===== src/rtl/deal_pkg.sv =====
// Shared types and constants for the card deal arbiter.
// Imported by the arbiter top and its round-robin sub-block.
package deal_pkg;

  localparam int unsigned CARD_W     = 4;
  localparam int unsigned DEAL_CARDS = 4;

  typedef logic [CARD_W-1:0] card_t;

  typedef enum logic [1:0] {
    S_IDLE,
    S_ISSUE,
    S_WAIT,
    S_DELIVER
  } arb_state_t;

  typedef enum logic {
    PLAYER,
    DEALER
  } target_t;

endpackage


===== src/rtl/rr_arbiter_2.sv =====
// Two-way round-robin arbiter between player and dealer hit requests.
// Combinational; grant is one-hot {dealer, player}.
module rr_arbiter_2
  import deal_pkg::*;
(
  input  logic       i_playerReq,
  input  logic       i_dealerReq,
  input  logic       i_playerMask,
  input  logic       i_dealerMask,
  input  target_t    i_lastServed,
  output logic [1:0] o_grant_c
);

  logic w_p;
  logic w_d;

  assign w_p = i_playerReq & ~i_playerMask;
  assign w_d = i_dealerReq & ~i_dealerMask;

  // On contention, favour whichever side was not served last.
  always_comb begin
    o_grant_c = 2'b00;
    if (w_p && w_d) begin
      o_grant_c = (i_lastServed == PLAYER) ? 2'b10 : 2'b01;
    end else begin
      o_grant_c = {w_d, w_p};
    end
  end

endmodule


===== src/rtl/card_deal_arbiter.sv =====
// Owns the card deck: runs the D,P,D,P opening deal, then serialises hit
// requests, routing each drawn card to one hand with a single-cycle strobe.
module card_deal_arbiter #(
  parameter int unsigned CARD_W       = 4,
  parameter int unsigned DECK_LATENCY = 1,
  parameter int unsigned MAX_CARDS    = 5
) (
  input  logic              i_clk,
  input  logic              i_reset,
  input  logic              i_startDeal,
  input  logic              i_playerReq,
  input  logic              i_dealerReq,
  input  logic [2:0]        i_playerCount,
  input  logic [2:0]        i_dealerCount,
  input  logic [CARD_W-1:0] i_deckCard,
  output logic              o_deckDraw,
  output logic [CARD_W-1:0] o_card,
  output logic              o_playerLoad,
  output logic              o_dealerLoad,
  output logic              o_playerGrant,
  output logic              o_dealerGrant,
  output logic              o_dealDone,
  output logic              o_busy
);

  import deal_pkg::*;

  localparam int unsigned WAIT_W = 3;
  localparam int unsigned CNT_W  = 3;
  localparam int unsigned STEP_W = 2;

  arb_state_t        r_state;
  target_t           r_target;
  target_t           r_lastServed;
  logic [STEP_W-1:0] r_dealStep;
  logic              r_dealActive;
  logic [WAIT_W-1:0] r_waitCnt;
  logic [CARD_W-1:0] r_card;
  logic              r_deckDraw;
  logic              r_playerLoad;
  logic              r_dealerLoad;
  logic              r_playerGrant;
  logic              r_dealerGrant;
  logic              r_dealDone;
  logic              r_busy;

  logic              w_playerMask;
  logic              w_dealerMask;
  logic [1:0]        w_grant;

  // Requests only count once the opening deal has finished.
  assign w_playerMask = (i_playerCount == CNT_W'(MAX_CARDS));
  assign w_dealerMask = (i_dealerCount == CNT_W'(MAX_CARDS));

  rr_arbiter_2 u_rr (
    .i_playerReq  (i_playerReq & r_dealDone),
    .i_dealerReq  (i_dealerReq & r_dealDone),
    .i_playerMask (w_playerMask),
    .i_dealerMask (w_dealerMask),
    .i_lastServed (r_lastServed),
    .o_grant_c    (w_grant)
  );

  always_ff @(posedge i_clk or posedge i_reset) begin
    if (i_reset) begin
      r_state       <= S_IDLE;
      r_target      <= DEALER;
      r_lastServed  <= DEALER;
      r_dealStep    <= '0;
      r_dealActive  <= 1'b0;
      r_waitCnt     <= '0;
      r_card        <= '0;
      r_deckDraw    <= 1'b0;
      r_playerLoad  <= 1'b0;
      r_dealerLoad  <= 1'b0;
      r_playerGrant <= 1'b0;
      r_dealerGrant <= 1'b0;
      r_dealDone    <= 1'b0;
      r_busy        <= 1'b0;
    end else begin
      r_deckDraw    <= 1'b0;
      r_playerLoad  <= 1'b0;
      r_dealerLoad  <= 1'b0;
      r_playerGrant <= 1'b0;
      r_dealerGrant <= 1'b0;
      case (r_state)
        S_IDLE: begin
          if (i_startDeal) begin
            r_dealDone   <= 1'b0;
            r_dealStep   <= '0;
            r_dealActive <= 1'b1;
            r_target     <= DEALER;
            r_state      <= S_ISSUE;
            r_deckDraw   <= 1'b1;
            r_busy       <= 1'b1;
          end else if (r_dealActive) begin
            r_target   <= r_dealStep[0] ? PLAYER : DEALER;
            r_state    <= S_ISSUE;
            r_deckDraw <= 1'b1;
            r_busy     <= 1'b1;
          end else if (|w_grant) begin
            r_target   <= w_grant[1] ? DEALER : PLAYER;
            r_state    <= S_ISSUE;
            r_deckDraw <= 1'b1;
            r_busy     <= 1'b1;
          end
        end
        S_ISSUE: begin
          r_waitCnt <= '0;
          r_state   <= S_WAIT;
        end
        S_WAIT: begin
          // Capture on the last latency cycle, then strobe the target hand.
          if (r_waitCnt == WAIT_W'(DECK_LATENCY - 1)) begin
            r_card        <= i_deckCard;
            r_playerLoad  <= (r_target == PLAYER);
            r_dealerLoad  <= (r_target == DEALER);
            r_playerGrant <= (r_target == PLAYER) && !r_dealActive;
            r_dealerGrant <= (r_target == DEALER) && !r_dealActive;
            r_waitCnt     <= '0;
            r_state       <= S_DELIVER;
          end else begin
            r_waitCnt <= r_waitCnt + WAIT_W'(1);
          end
        end
        S_DELIVER: begin
          if (r_dealActive) begin
            if (r_dealStep == STEP_W'(DEAL_CARDS - 1)) begin
              r_dealActive <= 1'b0;
              r_dealDone   <= 1'b1;
              r_lastServed <= PLAYER;
              r_dealStep   <= '0;
            end else begin
              r_dealStep <= r_dealStep + STEP_W'(1);
            end
          end else begin
            r_lastServed <= r_target;
          end
          r_state <= S_IDLE;
          r_busy  <= 1'b0;
        end
        default: begin
          r_state <= S_IDLE;
          r_busy  <= 1'b0;
        end
      endcase
    end
  end

  assign o_deckDraw    = r_deckDraw;
  assign o_card        = r_card;
  assign o_playerLoad  = r_playerLoad;
  assign o_dealerLoad  = r_dealerLoad;
  assign o_playerGrant = r_playerGrant;
  assign o_dealerGrant = r_dealerGrant;
  assign o_dealDone    = r_dealDone;
  assign o_busy        = r_busy;

endmodule


===== config.mk =====
export PLATFORM = ihp-sg13g2
export DESIGN_NAME = card_deal_arbiter
export DESIGN_NICKNAME = d
export VERILOG_FILES = /design/src/rtl/deal_pkg.sv /design/src/rtl/rr_arbiter_2.sv /design/src/rtl/card_deal_arbiter.sv
export SDC_FILE = /design/constraint.sdc
export NUM_CORES = 1
export LEC_CHECK = 0
export ABC_AREA = 1
export BUFFER_PORTS_ARGS = -buffer_cell sg13g2_buf_4
export CORE_AREA = 20 20 83 86
export CTS_BUF_LIST = sg13g2_buf_8
export CTS_CLUSTER_SIZE = 7
export DETAILED_ROUTE_END_ITERATION = 12
export DIE_AREA = 0 0 103 106
export GPL_TIMING_DRIVEN = 0
export PLACE_DENSITY = 0.69
export RECOVER_POWER = 100
export SLEW_MARGIN = 15
export SYNTH_ARGS = -nofsm -noshare
export SYNTH_HDL_FRONTEND = slang
export SYNTH_SLANG_ARGS = --single-unit

===== constraint.sdc =====
create_clock -name i_clk -period 2.1 [get_ports i_clk]
set_input_delay 0.21 -clock i_clk [delete_from_list [all_inputs] [get_ports i_clk]]
set_output_delay 0.21 -clock i_clk [all_outputs]
set_load 0.01 [all_outputs]

Yosys cells after proc, flatten, opt, wreduce, memory -nomap -nowiden
Cells that the tools add are included.

operators by class
  $mul = 0
  shift-type cells = 0
  equality and inequality tests = 12
  bitwise logic cells = 7
  reductions and logical operators = 18
  div/mod/pow operators = 0
  mux-type cells = 44
  add/sub/neg operators = 2
  order comparisons = 0

operator list
  operator               count
  $mux W1                28
  $mux W2                9
  $reduce_and A2 Y1      6
  $ne A2 B2 Y1 const B   4
  $pmux W2 S4            1
  $eq A2 B2 Y1 const B   3
  $eq A3 B3 Y1 const B   2
  $pmux W1 S2            3
  $pmux W3 S2            1
  $and A1 B1 Y1          4
  $ne A4 B4 Y1 const B   1
  $pmux W2 S2            1
  $reduce_and A4 Y1      1
  $reduce_bool A2 Y1     2
  $add A3 B1 Y3 const B  1
  $logic_and A1 B1 Y1    3
  $logic_not A3 Y1       1
  $mux W3                1
  $not A1 Y1             3
  $reduce_and A3 Y1      1
  $reduce_bool A3 Y1     1
  $add A2 B1 Y2 const B  1
  $eq A2 B1 Y1 const B   1
  $logic_not A2 Y1       1
  3 further kinds        3

word-level totals
  flip-flop bits (word level) = 21
  latch bits = 0
  input bits = 15
  logic and storage cells = 97
  bits in writable memories = 0
  memories = 0
  ROM bits = 0

Logic depth before layout (Yosys ltp)
Gate-level depths: netlist of run 1.

  depth in word-level cells = 10
  depth in mapped cells = 8

By module
From an unflattened synthesis of run 1, not the netlist that was laid out.

second synthesis, totals
  cell total of the unflattened synthesis = 113
  area, all modules = 1828.9 µm²

modules (own cells, without submodules)
  module             area an instance (µm²)  cells each  seq. area each (µm²)  times used
  card_deal_arbiter  1747.2                  105         1028.8                1
  rr_arbiter_2       81.6                    8           0.0                   1

Worst setup path after synthesis of run 1
No wires, ideal clock.

  path kind = register to register
  from = reg r_state[0]
  to = reg r_dealDone (netlist: o_dealDone)
  slack = 1309 ps
  arrival time = 671 ps
  stages on the path, launching flop included = 7
  cell sequence = dfrbpq_1 xnor2_1 o21ai_1 nor2b_2 nand2_2 nand2_1 nand2_1

on the way
  longest elaborated chain between the ends = 3
  elaborated cells on any way between the ends = 8
  classes of those cells = 4 x eq/ne; 1 x mux; 3 x reduce/logical

RTL lines
  what                                                          line                      source
  from (decl)                                                   card_deal_arbiter.sv:32   arb_state_t r_state;
  from (signal assigned)                                        card_deal_arbiter.sv:66   r_state <= S_IDLE;
  from (signal assigned)                                        card_deal_arbiter.sv:93   r_state <= S_ISSUE;
  from (signal assigned)                                        card_deal_arbiter.sv:98   r_state <= S_ISSUE;
  $eq A2 B2 Y1 or $logic_not A2 Y1 (tied branches)              card_deal_arbiter.sv:86   case (r_state)
  $ne A2 B2 Y1 (no line) or $reduce_bool A2 Y1 (tied branches)  n/a
  $reduce_and A4 Y1 (no line)                                   n/a
  to (signal assigned)                                          card_deal_arbiter.sv:78   r_dealDone <= 1'b0;
  to (signal assigned)                                          card_deal_arbiter.sv:89   r_dealDone <= 1'b0;
  to (signal assigned)                                          card_deal_arbiter.sv:130  r_dealDone <= 1'b1;
  to (decl)                                                     card_deal_arbiter.sv:44   logic r_dealDone;

Parallel ways exist; a longest one is shown, timed or not.
A chain may end at the register's enable or synchronous reset.

Worst setup path in the final report of run 1
  from = reg r_state[1]
  to = reg r_card[1] (netlist: o_card[1])

on the way
  longest elaborated chain between the ends = 2

RTL lines
  what                         line                      source
  $eq A2 B2 Y1                 card_deal_arbiter.sv:86
  $reduce_and A2 Y1 (no line)  n/a
  to (signal assigned)         card_deal_arbiter.sv:115  r_card <= i_deckCard;
  to (decl)                    card_deal_arbiter.sv:38   logic [CARD_W-1:0] r_card;

No other way between the ends.

==> run summary, run 1 <==
die width -> 103 µm
min cycle time layout -> 0.999 ns
WL Metal4 -> 50 µm
H-Tree Depth -> 2
Die ar. -> 10900 µm²
worst hold path startpoint -> i_deckCard[2]
fin. max-slew vios -> 0
clock skew -> 0.00115 ns
Power Internal -> 1.12 mW
reg-to-reg startpoint -> r_state[1]
Area Overhead vs Synth -> 29.1%
WP data required -> 2.12 ns
final RePlAce weighted congestion -> 0.459
#FFs+latches synth -> 21
well tap count -> 0
final setup violation count -> 0
Critical R2R Capture -> o_card[1]
highest routed layer -> Metal4
vias in the first global route -> 765
total core area -> 3770 µm²
min-delay worst type -> in2reg
Crit Path Max Fanout -> 8
class of the most critical setup path -> reg2reg
library cells used by synthesis -> 16
Final #Nets -> 153
Starting Density -> 0.453
cell area after placement -> 2110 µm²
Gate Count Post-Synth -> 101
Post-route DRC -> 0
Clk pwr share -> 0.192
Routed Antenna Nets -> 0
final WL -> 2980 µm
register area share after synthesis -> 0.602
Power Total -> 1.48 mW
Metal2 WL -> 1940 µm
Max Cap Viol -> 0
Flop pwr share -> 0.554
Antenna diodes -> 0
Site Rows -> 16
Post-DP HPWL -> 2460 µm
Util after Layout -> 0.585
top achievable clock speed -> 1000 MHz
Placed Cells -> 131
Fin Setup TNS -> 0 ns
Metal3 wire length -> 990 µm
Slew headroom -> 0.911
outcome -> completed
syn avg cell area -> 16.9 µm²
Design Area, Final -> 2210 µm²
critical path endpoint category -> flop
initial drt markers -> 18
Worst Setup Start Kind -> flop
Non-Filler Instances -> 139
Least-Margin Pin Slew -> 0.224 ns
I/O pins -> 26
largest family of logic cells by synthesized area -> simple AND/OR/NAND/NOR gates
pins over their fanout limit -> 0
final hold vios -> 0
WHS Endpoint -> o_card[2]
post-synthesis xor/xnor area fraction -> 0.00849
initial antenna violation count -> 0
first-pass GRT wire length -> 4770 µm
switching pwr -> 0.357 mW
Syn Nets -> 116
Total Routing Usage GR -> 0.0427
postcts setup bufs -> 0
Tcrit/Tclk final -> 0.476
Simple-Gate Fraction of Synth Area -> 0.229
CTS tree -> done
IO buf count -> 25
WL per Instance -> 21.5 µm
Detailed Routing Iterations Pass 1 -> 4
Root Driver -> buf_8
Clk pin slew, worst setup/hold paths -> 0.03 ns
Worst VDD drop -> 6340 µV
switching share of power -> 0.242
cts hold-fix bufs -> 0
power density over cell area -> 670 nW/µm²
reported leakage power -> 108 nW
mux cell area share after synthesis -> 0.0425
Worst-Skew Late Latency -> 0.14 ns
Compound-Gate Fraction of Synth Area -> 0.0690
CTS resizes -> 0
grt total ovfl -> 0
post-synth design cell area -> 1710 µm²
CTS Buf Count -> 5
Yosys warning total -> 1
share of layout cells above drive strength 1 -> 0.158
worst reg2reg setup slack -> 1.10 ns
clock sink count -> 21
critical path arrival -> 1.02 ns
Combinational Power Share -> 0.255
Clock Tree Buf Depth -> 2
Die Height -> 106 µm
Via-to-Cell Ratio -> 5.19
reg2reg path depth -> 5
RSZ-0062 raised after global routing -> no
WHS Path Cells -> 2
vias -> 722
largest net degree at the start of global routing -> 9
[final cells by class]
type | instances | area (µm²)
repair buffers | 30 | 377
clock buffers | 5 | 118
inverters | 15 | 83.5
fillers | 212 | 1570
multi-input cells | 65 | 582
flip-flops and latches | 21 | 1030
clock inverters | 3 | 16.3
[cell families after synthesis]
group	Yosys count
xor gates and xnor gates	1
buffers and inverters	15
DFF	21
and+or+nand+nor	47
muxes	4
AOI/OAI and AO/OA	13
[synthesized netlist by cell type (all sizes together)]
| library cell | instances | area, µm² |
|---|---|---|
| nand2 | 24 | 189 |
| dfrbpq | 21 | 1030 |
| inv | 15 | 83.5 |
| nor2 | 9 | 72.6 |
| o21ai | 8 | 72.6 |
| nand3 | 6 | 54.4 |
| a21oi | 5 | 45.4 |
| mux2 | 4 | 72.6 |
| nor2b | 4 | 39.9 |
| nand2b | 2 | 18.1 |
| nor3 | 2 | 18.1 |
| xnor2 | 1 | 14.5 |
[critical path: stages, from the launching register on]
cell and delay [ns]:
dfrbpq_1 0.21, inv_1 0.05, nor2_1 0.14, nand2_1 0.12
buf_1 0.18, mux2_1 0.17
[per-layer routing]
layer,global-route usage,up-vias
Metal5,0,-
Metal4,0,0
Metal3,0.0546,10
Metal2,0.127,301
Metal1,-,411
[how the worst max path moves through the flow]
stage / slack [ns] / startpoint / cells past startpoint / endpoint
after floorplan: 1.31 / r_state[0] / 6 / o_dealDone
final: 1.10 / r_state[1] / 5 / o_card[1]
after CTS: 1.14 / r_state[0] / 5 / r_dealStep[1]
after detailed placement: 1.15 / r_state[0] / 5 / r_dealStep[1]
after global placement: 1.14 / i_reset / 2 / r_waitCnt[1]
after global routing: 0.95 / r_state[0] / 5 / r_dealStep[1]
[through the flow]
stage | setup WS (ns) | hold slack, ns
floorplan | 1.31 | 0.259
global placement | 1.14 | 0.273
detailed placement | 1.15 | 0.280
CTS | 1.14 | 0.259
global route | 0.952 | 0.255
finish | 1.10 | 0.264
[power by group through the flow]
stage                     Sequential (mW)  Combinational (mW)  Clock [mW]
after floorplan                     0.834               0.227           0
after global placement              0.831               0.406           0
after detailed placement            0.835               0.420           0
after CTS                           0.829               0.424       0.289
after global routing                0.831               0.431       0.305
final                               0.818               0.376       0.283
[sequential cells by signal, summed over array words and instances, names as in the netlist]
| register | cells |
|---|---|
| o_playerLoad | 1 |
| o_dealerGrant | 1 |
| o_playerGrant | 1 |
| r_lastServed | 1 |
| r_waitCnt | 3 |
| r_dealStep | 2 |
| r_target | 1 |
| r_state | 2 |
| o_card | 4 |
| r_dealActive | 1 |
| o_busy | 1 |
| o_dealerLoad | 1 |
| o_deckDraw | 1 |
| o_dealDone | 1 |
[layout by cell type (no fill, tap or decap), drive strengths merged]
cell type,synthesis,routed
nor2,9,9
mux2,4,4
o21ai,8,8
dfrbpq,21,21
nand2,24,24
nor2b,4,4
a21oi,5,5
nand2b,2,2
buf,0,26
nand3,6,6
dlygate4sd2,0,9
nor3,2,2
inv,15,18
xnor2,1,1
Note: power is estimated with default switching activity, not from simulation.
==> inputs of run 2 (changes only) <==
==> constraint.sdc (replaced) <==
create_clock -name i_clk -period 0.95 [get_ports i_clk]
set_input_delay 0.095 -clock i_clk [delete_from_list [all_inputs] [get_ports i_clk]]
set_output_delay 0.095 -clock i_clk [all_outputs]
set_load 0.01 [all_outputs]
==> run summary, run 2 (same netlist as run 1, synthesis figures left out) <==
outcome -> completed
commonest non-fill, non-tap cell in the layout -> nand2_1
Metal3 wire length -> 997 µm
Least-Margin Pin Slew -> 0.226 ns
CP delay by family, top -> simple AND/OR/NAND/NOR gates
Crit Path Max Fanout -> 6
Worst Setup Start Kind -> flop
WL per Instance -> 21.5 µm
Placed Cells -> 131
critical path, cell by cell -> xnor2_1 > o21ai_1 > nor2b_2 > nand2_1 > nand2_1 > nand2_1
reported leakage power -> 108 nW
top achievable clock speed -> 1160 MHz
first-pass GRT wire length -> 4770 µm
Final #Nets -> 155
commonest cells after routing, fill and taps aside -> 21 x nand2_1, 20 x dfrbpq_1, 16 x inv_1, 13 x buf_4
grt total ovfl -> 0
final WL -> 3030 µm
die width -> 103 µm
critical path endpoint category -> flop
fin. max-slew vios -> 0
Die ar. -> 10900 µm²
IO buf count -> 25
Area Overhead vs Synth -> 30.9%
class of the most critical setup path -> reg2reg
Non-Filler Instances -> 141
initial antenna violation count -> 0
min-delay worst type -> in2reg
Max Cap Viol -> 0
vias -> 744
CP Depth -> 6
I/O pins -> 26
min cycle time layout -> 0.866 ns
H-Tree Depth -> 2
Root Driver -> buf_8
Slew headroom -> 0.910
Tcrit/Tclk final -> 0.911
total core area -> 3770 µm²
Starting Density -> 0.453
WL Metal4 -> 49 µm
Routed Antenna Nets -> 0
pins over their fanout limit -> 0
Worst VDD drop -> 15300 µV
power density over cell area -> 1490 nW/µm²
WP data required -> 0.98 ns
clock skew -> 0.000906 ns
Post-DP HPWL -> 2460 µm
Worst-Skew Late Latency -> 0.14 ns
Via-to-Cell Ratio -> 5.28
CP most frequent cell -> nand2_1
CTS tree -> done
CTS Buf Count -> 5
WHS Path Cells -> 2
final setup violation count -> 0
Fin Setup TNS -> 0 ns
cts hold-fix bufs -> 0
slowest stage delay, CP -> 0.22 ns
Die Height -> 106 µm
Antenna diodes -> 0
reg2reg path depth -> 6
critical path arrival -> 0.89 ns
final hold vios -> 0
well tap count -> 0
Power Total -> 3.34 mW
clock sink count -> 21
Largest register FFs -> 4
Metal2 WL -> 1980 µm
Crit-path slowest cell -> dfrbpq_2
Site Rows -> 16
initial drt markers -> 29
Detailed Routing Iterations Pass 1 -> 4
RSZ-0062 raised after global routing -> no
largest net degree at the start of global routing -> 9
Post-route DRC -> 0
share of layout cells above drive strength 1 -> 0.199
final RePlAce weighted congestion -> 0.459
vias in the first global route -> 770
Total Routing Usage GR -> 0.0427
Clk pin slew, worst setup/hold paths -> 0.03 ns
WP buf/inv -> 0
Clock Tree Buf Depth -> 2
run 2: cell types whose count changed in the layout (fill, tap and decap cells not counted):
cell	change
dfrbpq_2	+1
nand2_2	+1
nand2_1	-1
inv_2	+1
buf_2	+1
nor2_2	+1
buf_1	+1
dfrbpq_1	-1
nor2b_2	+1
nor2_1	-1
inv_1	-1
nor2b_1	-1
run 2: power by group:
part | switching [mW] | internal (mW) | total (mW)
sequential | 0.138 | 1.68 | 1.82
combinational | 0.451 | 0.441 | 0.893
clock | 0.228 | 0.397 | 0.626
run 2: area by class of cell:
class                   count  area, µm²
clock buffers               5        118
flip-flops and latches     21       1030
fillers                   205       1540
inverters                  15       85.3
repair buffers             32        394
clock inverters             3       16.3
multi-input cells          65        593
run 2: path summary, 6_finish.rpt:
check,start,to,slack [ns]
max reg2reg,r_state[0],o_dealDone,0.08
min,i_deckCard[2],o_card[2],0.15
min in group asynchronous,i_reset,r_lastServed,0.40
min reg2reg,r_dealStep[1],r_dealStep[1],0.28
max,r_state[0],o_dealDone,0.08
max in group asynchronous,i_reset,o_card[2],0.25
run 2: metal layers:
layer	up-vias	share of wire	GRT usage
Metal5	-	0	0
Metal3	10	0.33	0.0546
Metal4	0	0.016	0
Metal1	415	-	-
Metal2	319	0.65	0.127
run 2: what timing repair did:
item                                    CTS  global route
resized for setup                         0             3
pin swaps                                 1             1
endpoints found under the setup margin    2             8
setup buffers                             1             1
endpoints found under the hold margin     0             0
run 2: per-stage QoR:
stage	instance area, µm²	util	hold slack [ns]	worst slack [ns]
2_1_floorplan	1710	-	0.226	0.159
3_3_place_gp	2070	0.549	0.273	0.0420
3_5_place_dp	2110	0.559	0.280	0.00115
4_1_cts	2250	0.596	0.144	0.0205
5_1_grt	2240	0.593	0.140	0.00547
6_report	2240	0.593	0.149	0.0844
